===== src/rtl/nq_ctrl_pkg.sv =====
// rtl/nq_ctrl_pkg.sv - shared opcodes, function codes, pc-select codes and state encoding
package nq_ctrl_pkg;

  localparam logic [1:0] OP_R  = 2'b00;
  localparam logic [1:0] OP_I  = 2'b01;
  localparam logic [1:0] OP_J  = 2'b10;
  localparam logic [1:0] OP_BR = 2'b11;

  // R-type function codes
  localparam logic [2:0] F_NAND = 3'b000;
  localparam logic [2:0] F_OR   = 3'b001;
  localparam logic [2:0] F_AND  = 3'b010;
  localparam logic [2:0] F_NOR  = 3'b011;
  localparam logic [2:0] F_XOR  = 3'b100;
  localparam logic [2:0] F_ADD  = 3'b101;
  localparam logic [2:0] F_SLT  = 3'b110;
  localparam logic [2:0] F_SUB  = 3'b111;

  // I-type function codes
  localparam logic [2:0] F_LUI = 3'b000;
  localparam logic [2:0] F_LBI = 3'b001;
  localparam logic [2:0] F_SUI = 3'b010;
  localparam logic [2:0] F_SBI = 3'b011;
  localparam logic [2:0] F_LW  = 3'b100;
  localparam logic [2:0] F_LB  = 3'b101;
  localparam logic [2:0] F_SW  = 3'b110;
  localparam logic [2:0] F_SB  = 3'b111;

  // J-type function codes
  localparam logic [2:0] F_JMP = 3'b000;
  localparam logic [2:0] F_JR  = 3'b001;

  localparam logic [1:0] PC_SEL_PC2  = 2'b00;
  localparam logic [1:0] PC_SEL_JMP  = 2'b01;
  localparam logic [1:0] PC_SEL_REG  = 2'b10;
  localparam logic [1:0] PC_SEL_BOFF = 2'b11;

  localparam logic [1:0] S_IDLE = 2'b00;
  localparam logic [1:0] S_EXEC = 2'b01;
  localparam logic [1:0] S_MEM  = 2'b10;
  localparam logic [1:0] S_WB   = 2'b11;

  typedef enum logic [1:0] {
    CLS_NOP  = 2'b00,
    CLS_ALU  = 2'b01,
    CLS_MEM  = 2'b10,
    CLS_CTRL = 2'b11
  } nq_class_e;

endpackage


===== src/rtl/nq_ctrl_decode.sv =====
// rtl/nq_ctrl_decode.sv - combinational instruction class decode
module nq_ctrl_decode
  import nq_ctrl_pkg::*;
(
  input  logic [1:0] op,
  input  logic [2:0] funct,
  output logic [1:0] cls,
  output logic       is_load,
  output logic       is_store,
  output logic       is_byte,
  output logic       wb_en
);

  always_comb begin
    cls      = CLS_NOP;
    is_load  = 1'b0;
    is_store = 1'b0;
    is_byte  = 1'b0;
    wb_en    = 1'b0;
    case (op)
      OP_R: begin
        cls   = CLS_ALU;
        wb_en = 1'b1;
      end
      OP_I: begin
        case (funct)
          F_LUI, F_LBI: begin
            cls   = CLS_ALU;
            wb_en = 1'b1;
          end
          F_SUI, F_SW: begin
            cls      = CLS_MEM;
            is_store = 1'b1;
          end
          F_SBI, F_SB: begin
            cls      = CLS_MEM;
            is_store = 1'b1;
            is_byte  = 1'b1;
          end
          F_LW: begin
            cls     = CLS_MEM;
            is_load = 1'b1;
            wb_en   = 1'b1;
          end
          F_LB: begin
            cls     = CLS_MEM;
            is_load = 1'b1;
            is_byte = 1'b1;
            wb_en   = 1'b1;
          end
          default: cls = CLS_NOP;
        endcase
      end
      // unused J function codes fall through as NOP
      OP_J: begin
        if (funct == F_JMP || funct == F_JR) cls = CLS_CTRL;
      end
      OP_BR: cls = CLS_CTRL;
      default: cls = CLS_NOP;
    endcase
  end

endmodule


===== src/rtl/nq_exec_ctrl.sv =====
// rtl/nq_exec_ctrl.sv - multi-cycle execute/memory/write-back sequencer
module nq_exec_ctrl
  import nq_ctrl_pkg::*;
#(
  parameter int MEM_TIMEOUT = 15,
  parameter int TO_W        = 8
) (
  input  logic       clk,
  input  logic       rst,
  input  logic       instr_valid,
  output logic       instr_ready,
  input  logic [1:0] op_in,
  input  logic [2:0] funct_in,
  input  logic       bne_cond,
  input  logic       mem_ack,
  output logic       mem_req,
  output logic       mem_byte,
  output logic       memread,
  output logic       memwrite,
  output logic       regwrite,
  output logic       jmp,
  output logic       jr,
  output logic       bne,
  output logic [1:0] pc_sel,
  output logic       flush,
  output logic       stall,
  output logic       timeout_err
);

  localparam logic [TO_W-1:0] TO_LIMIT = TO_W'(MEM_TIMEOUT);

  logic [1:0]      state;
  logic [1:0]      op_q;
  logic [2:0]      funct_q;
  logic [TO_W-1:0] to_cnt;
  logic [TO_W-1:0] to_cnt_inc;

  logic [1:0] cls;
  logic       is_load;
  logic       is_store;
  logic       is_byte;
  logic       wb_en;

  nq_ctrl_decode u_decode (
    .op       (op_q),
    .funct    (funct_q),
    .cls      (cls),
    .is_load  (is_load),
    .is_store (is_store),
    .is_byte  (is_byte),
    .wb_en    (wb_en)
  );

  assign to_cnt_inc = to_cnt + 1'b1;

  always_ff @(posedge clk or negedge rst) begin
    if (!rst) begin
      state       <= S_IDLE;
      op_q        <= 2'b00;
      funct_q     <= 3'b000;
      to_cnt      <= '0;
      timeout_err <= 1'b0;
    end else begin
      case (state)
        S_IDLE: begin
          if (instr_valid) begin
            op_q    <= op_in;
            funct_q <= funct_in;
            state   <= S_EXEC;
          end
        end
        S_EXEC: begin
          to_cnt <= '0;
          if (cls == CLS_ALU)      state <= S_WB;
          else if (cls == CLS_MEM) state <= S_MEM;
          else                     state <= S_IDLE;
        end
        S_MEM: begin
          // ack takes priority over a timeout landing in the same cycle
          if (mem_ack) begin
            to_cnt <= '0;
            state  <= is_load ? S_WB : S_IDLE;
          end else if (to_cnt_inc == TO_LIMIT) begin
            to_cnt      <= '0;
            timeout_err <= 1'b1;
            state       <= S_IDLE;
          end else begin
            to_cnt <= to_cnt_inc;
          end
        end
        S_WB:    state <= S_IDLE;
        default: state <= S_IDLE;
      endcase
    end
  end

  logic in_exec_ctrl;
  logic is_jmp;
  logic is_jr;
  logic is_bne;

  assign in_exec_ctrl = (state == S_EXEC) && (cls == CLS_CTRL);
  assign is_jmp       = in_exec_ctrl && (op_q == OP_J) && (funct_q == F_JMP);
  assign is_jr        = in_exec_ctrl && (op_q == OP_J) && (funct_q == F_JR);
  assign is_bne       = in_exec_ctrl && (op_q == OP_BR);

  always_comb begin
    pc_sel = PC_SEL_PC2;
    if (is_jmp)                   pc_sel = PC_SEL_JMP;
    else if (is_jr)               pc_sel = PC_SEL_REG;
    else if (is_bne && bne_cond)  pc_sel = PC_SEL_BOFF;
  end

  assign instr_ready = (state == S_IDLE);
  assign stall       = ~instr_ready;
  assign jmp         = is_jmp;
  assign jr          = is_jr;
  assign bne         = is_bne;
  assign flush       = is_jmp | is_jr | (is_bne & bne_cond);

  // memread stays up through WB so the memory mux keeps presenting load data
  assign mem_req  = (state == S_MEM);
  assign memread  = is_load && ((state == S_MEM) || (state == S_WB));
  assign memwrite = is_store && (state == S_MEM);
  assign mem_byte = is_byte && (state == S_MEM);
  assign regwrite = wb_en && (state == S_WB);

endmodule


===== config.mk =====
export PLATFORM = asap7
export DESIGN_NAME = nq_exec_ctrl
export DESIGN_NICKNAME = d
export VERILOG_FILES = /design/src/rtl/nq_ctrl_pkg.sv /design/src/rtl/nq_ctrl_decode.sv /design/src/rtl/nq_exec_ctrl.sv
export SDC_FILE = /design/constraint.sdc
export NUM_CORES = 1
export LEC_CHECK = 0
export BUFFER_PORTS_ARGS = -buffer_cell BUFx2_ASAP7_75t_R
export CAP_MARGIN = 10
export CORE_MARGIN = 1.2
export CORE_UTILIZATION = 30
export CORNER = WC
export DETAILED_ROUTE_END_ITERATION = 7
export GPL_TIMING_DRIVEN = 0
export PLACE_DENSITY_LB_ADDON = 0.12
export SLEW_MARGIN = 10
export SYNTH_ARGS = -nofsm -noshare
export SYNTH_HDL_FRONTEND = slang
export SYNTH_SLANG_ARGS = --single-unit

===== constraint.sdc =====
# times in ps, capacitances in fF
create_clock -name clk -period 760 [get_ports clk]
set_clock_uncertainty 10 [all_clocks]
set_input_delay 114 -clock clk [delete_from_list [all_inputs] [get_ports clk]]
set_output_delay 114 -clock clk [all_outputs]
set_load 5 [all_outputs]

* Yosys cells after proc, flatten, opt, wreduce, memory -nomap -nowiden
Index checks and enable logic that the tools add are counted.
W data, S select, Z words.
** Word-level totals
- Register bits after elaboration :: 16
- Input bits :: 10
- Output and inout bits :: 14
- Word-level logic and storage cells :: 79
** Operators by class
- Add/subtract/negate cells :: 1
- Equal/unequal tests :: 19
- Mux-type cells :: 24
- Bitwise logic cells :: 5
- Reduce and logical (&&, ||, !) cells :: 25
** Operators with widths (count)
- $mux W2 :: 10
- $mux W8 :: 2
- $pmux W2 S4 :: 2
- $pmux W8 S2 :: 1
- $eq A2 B2 Y1 const B :: 6
- $eq A3 B3 Y1 const B :: 4
- $logic_and A1 B1 Y1 :: 10
- $add A8 B1 Y8 const B :: 1
- $eq A8 B4 Y1 const B :: 1
- $reduce_or A4 Y1 :: 2
- $mux W1 :: 7
- $eq A2 B1 Y1 const B :: 3
- $eq A3 B2 Y1 const B :: 2
- $reduce_or A6 Y1 :: 1
- $logic_not A2 Y1 :: 2
- $pmux W2 S2 :: 1
- $reduce_and A2 Y1 :: 2
- $reduce_or A2 Y1 :: 2
- $eq A3 B1 Y1 const B :: 1
- $logic_not A3 Y1 :: 1
- $ne A3 B2 Y1 const B :: 1
- $reduce_and A3 Y1 :: 1
- $reduce_or A3 Y1 :: 1
- $logic_or A1 B1 Y1 :: 2
- 6 further kinds :: 8

* Longest topological paths before layout
- Word-level depth :: 11
- Depth in mapped cells :: 7
- Depth with buffers taken out :: 5

* Hierarchy
A second synthesis with hierarchy kept.
** Second synthesis, totals
- Cells, all modules :: 121
- Area total of the unflattened synthesis :: 15.659 um2
** By module, submodules not included
- nq_exec_ctrl :: times used 1, cells an instance 110, area each 14.493 um2, sequential area each 6.065 um2
- nq_ctrl_decode :: times used 1, cells an instance 11, area each 1.166 um2, sequential area each 0.000 um2

* Worst setup path after synthesis
OpenSTA, ideal clock, no wires.
- Path type :: register to output
- From :: register state[1]
- To :: output pc_sel[0]
- Data arrival time :: 350.8 ps
- Setup slack :: 285.2 ps
- Stages on the path, launching flop included :: 5
- Path buffers :: 0
- Path through :: DFFASRHQNx1 > INVx1 > OR5x1 > NOR2x1 > AO21x1
** RTL lines
- start, declared :: RTL line nq_exec_ctrl.sv:32 : logic [1:0] state;
- start signal, assigned :: RTL line nq_exec_ctrl.sv:82 : state <= is_load ? S_WB : S_IDLE;
- $eq A2 B1 Y1 :: RTL line nq_exec_ctrl.sv:102 : assign in_exec_ctrl = (state == S_EXEC) && (cls == CLS_CTRL);
- $logic_and A1 B1 Y1 :: RTL line nq_exec_ctrl.sv:102
- $logic_and A1 B1 Y1 (2 in a row) :: RTL line nq_exec_ctrl.sv:103 : assign is_jmp = in_exec_ctrl && (op_q == OP_J) && (funct_q == F_JMP);
- via jmp :: RTL line nq_exec_ctrl.sv:21 : output logic jmp,
- $mux W2 :: RTL line nq_exec_ctrl.sv:109 : if (is_jmp) pc_sel = PC_SEL_JMP;
- end, declared :: RTL line nq_exec_ctrl.sv:24 : output logic [1:0] pc_sel,
The timed path passes the listed nets, and every way through them passes these cells.

* Final worst setup path
- From :: register state[1]
- To :: output pc_sel[0]
** Between the ends
- Word-level cells in the longest chain between the ends :: 7
** Ends and longest elaborated chain
- $eq A2 B1 Y1 * :: RTL line nq_exec_ctrl.sv:102
- $logic_and A1 B1 Y1 * :: RTL line nq_exec_ctrl.sv:102
- $logic_and A1 B1 Y1 :: RTL line nq_exec_ctrl.sv:105 : assign is_bne = in_exec_ctrl && (op_q == OP_BR);
- $logic_and A1 B1 Y1 :: RTL line nq_exec_ctrl.sv:111 : else if (is_bne && bne_cond) pc_sel = PC_SEL_BOFF;
- $mux W2 :: RTL line nq_exec_ctrl.sv:111
- $mux W2 :: RTL line nq_exec_ctrl.sv:110 : else if (is_jr) pc_sel = PC_SEL_REG;
- $mux W2 * :: RTL line nq_exec_ctrl.sv:109
Every way passes the cells marked *; elsewhere a longest branch is shown, timed or not.

==> flow_metrics.py <==
metrics = {
    "status": {
        "status": "finished, final reports clean",
    },
    "power_and_ir_drop": {
        "p_per_area_nw_per_um2": 4945,
        "combPwrFrac_pct": 54.1,
        "leakage_uw": 0.1904,
        "intPower_uw": 49.25,
        "switching_share_pct": 44.97,
        "finalPower_uw": 89.84,
        "vdd_drop_max_mv": 0.8517,
        "p_clk_share_pct": 14.7,
        "seq_power_share_pct": 31.2,
        "switchingPower_uw": 40.40,
    },
    "floorplanning": {
        "die_y_um": 9.241,
        "io_pins": 24,
        "fp.dieArea_um2": 85.40,
        "row_count": 24,
        "placeableCoreArea_um2": 43.74,
        "start_util_pct": 32.10,
        "die_w_um": 9.241,
    },
    "synthesis": {
        "postSynthCellCount": 107,
        "ys_async_sr_fraction_pct": 100.0,
        "yosysSeqAreaShare_pct": 43.20,
        "yosysUniqueCellTypes": 25,
        "ys.flop_type": "DFFASRHQNx1",
        "yosysWarningCount": 1,
        "ys_ff_latch": 16,
        "synth_area_um2": 14.04,
        "postSynthAreaPerCell_um2": 0.1312,
    },
    "clock_network": {
        "cts_hold_buffers": 0,
        "ctsHtreeMaxLevel": 1,
        "cts_inserted_buffers": 3,
        "cts_resized": 0,
        "cts.sinks": 16,
        "cts.path.max_buffers": 2,
        "clkLatencyLatePin_ps": 66,
        "cts_tree": "done",
        "postCtsSetupBuffers": 0,
        "cts.clk_slew.worst_paths_ps": 47,
        "cts_root_buf": "BUFx2",
    },
    "worst_setup_path": {
        "end_kind": "output port",
        "crit_chain": "INVx1 > OR5x1 > NOR2x1 > AO21x1 > BUFx2",
        "ff2ff_path_depth": 5,
        "cp_slowest_cell": "DFFASRHQNx1",
        "required_ps": 636,
        "arrival_ps": 423,
        "path_class": "reg2out",
        "ff2ff_setup_slack_ps": 298,
        "r2r_end": "to_cnt[1]",
        "r2r_start": "to_cnt[1]",
        "slowest_delay_ps": 126,
        "worstSetupStartpointType": "register",
        "path_max_fanout": 7,
    },
    "sta": {
        "finalHoldViolations": 0,
        "tightest_slew_ps": 112.2,
        "drv_slew": 0,
        "slew_headroom_pct": 64.94,
        "setup_tns_ps": 0,
        "timing.fmax_mhz": 1828,
        "post-route-period-util_pct": 71.97,
        "rsz0062_at_grt": "no",
        "setup_viol": 0,
        "layout_min_cycle_time_ps": 546.9,
    },
    "flow_run": {
        "max_cap_viol_count": 0,
    },
    "finish": {
        "multi_input_area_um2": 6.940,
        "final_common_cell": "BUFx2",
        "areaGrowthSynthToFinish_pct": 29.38,
        "num_antenna_cells": 0,
        "num-fill-cells": 269,
        "nNetsFinal": 160,
        "fin_cells": 197,
        "final_cell_mix": "30 x BUFx2, 16 x INVx1, 16 x DFFASRHQNx1, 16 x TIEHIx1, 15 x AO21x1",
        "regArea_um2": 6.065,
        "drive_above_1_share_pct": 32.21,
    },
    "grt": {
        "use_m2_pct": 10.41,
        "grt_pass1_wl_um": 522,
        "grt_use_m3_pct": 8.766,
        "grt_pass1_vias": 1125,
        "grt_use_m4_pct": 1.595,
        "grt_max_degree": 17,
        "grt.busiest_layer": "M2",
        "grt_use_total_pct": 4.622,
        "grt_overflow": 0,
    },
    "detailed_routing": {
        "via_per_inst": 5.751,
        "vias": 1133,
        "routed_wl_um": 302,
        "wire_per_inst_um": 1.533,
        "drc": 0,
        "drt-m2-wl_um": 124,
        "ant_nets": 0,
        "dr_wl_m3_um": 142,
        "dr_wl_m4_um": 22,
        "dr.pass1.iters": 2,
        "drtIter0Drc": 37,
    },
    "min_path": {
        "hp-class": "in2async",
    },
    "place": {
        "hpwl_um": 232.1,
        "io_buffers": 23,
        "post-place-cells": 193,
        "gp_congestion": 0.4871,
    },
}
==> worst max-delay path by stage <==
stage	end	start	slack, ps
finish	pc_sel[0]	state[1]	213
global route	pc_sel[1]	state[1]	191
CTS	pc_sel[0]	state[1]	211
detailed placement	pc_sel[0]	state[1]	295
global placement	pc_sel[1]	state[1]	299
floorplan	pc_sel[0]	state[1]	285
==> state kept, by name, indices dropped and copies added (netlist names) <==
signal and flops:
state 2, to_cnt 8, funct_q 3, op_q 2, timeout_err 1
==> cells by family after synthesis <==
kind of cell	share of synthesized area [%]
and+or+nand+nor	25.86
AOI/OAI and AO/OA	21.29
buffers and inverters	7.061
DFF	43.20
xor gates and xnor gates	2.285
other	0.3115
==> stage by stage <==
step	utilization, %	hold WS, ps	cell area (µm²)	setup WS, ps
2_1_floorplan	-	68.10	14.70	285.2
5_1_grt	41.53	41.89	18.17	191.3
3_5_place_dp	40.63	72.69	17.77	294.6
6_report	41.53	41.46	18.17	213.1
3_3_place_gp	40.63	72.29	17.77	298.6
4_1_cts	41.53	40.81	18.17	210.8
==> power by group through the flow <==
stage	combinational (µW)	clock, µW	sequential, µW
after CTS	48.8	13.5	28.1
after global placement	48.3	0	28.5
final	48.6	13.2	28.0
after detailed placement	48.7	0	28.6
after global routing	51.9	13.9	28.6
after floorplan	39.4	0	27.7
==> layer usage <==
layer	part of all wire, %	vias to the layer above
M7	0	-
M5	4.3	0
M6	0	0
M1	-	443
M3	47	52
M4	7.3	20
M2	41	618
==> final cells by class <==
cell class	instances	share of cell area, %
plain buffers	4	1.605
clock buffers	4	2.167
inverters	16	3.852
multi-input cells	70	38.20
flip-flops and latches	16	33.39
well taps	48	7.705
tie cells	16	3.852
repair buffers	23	9.230
==> Yosys cell counts (2+ instances only) <==
master | instances | area share (%)
AND3x1 | 10 | 6.2
OR4x1 | 3 | 2.2
AND4x1 | 4 | 2.9
OA21x2 | 5 | 3.6
OAI21x1 | 5 | 4.2
OR5x1 | 3 | 2.5
NAND2x1 | 4 | 2.5
DFFASRHQNx1 | 16 | 43
AND2x2 | 5 | 3.1
BUFx2 | 4 | 2.1
AO21x1 | 15 | 9.3
OR3x1 | 3 | 1.9
AO21x2 | 2 | 1.5
INVx1 | 16 | 5.0
NOR2x1 | 2 | 1.2
==> worst max-delay path: cells and delay by family, from the launching register on <==
| family | cells | cell delay, ps |
|---|---|---|
| simple gates | 2 | 116 |
| buf+inv | 2 | 86 |
| compound gates | 1 | 28 |
| flops | 1 | 126 |
No activity file was read; power rests on OpenSTA's default activity.
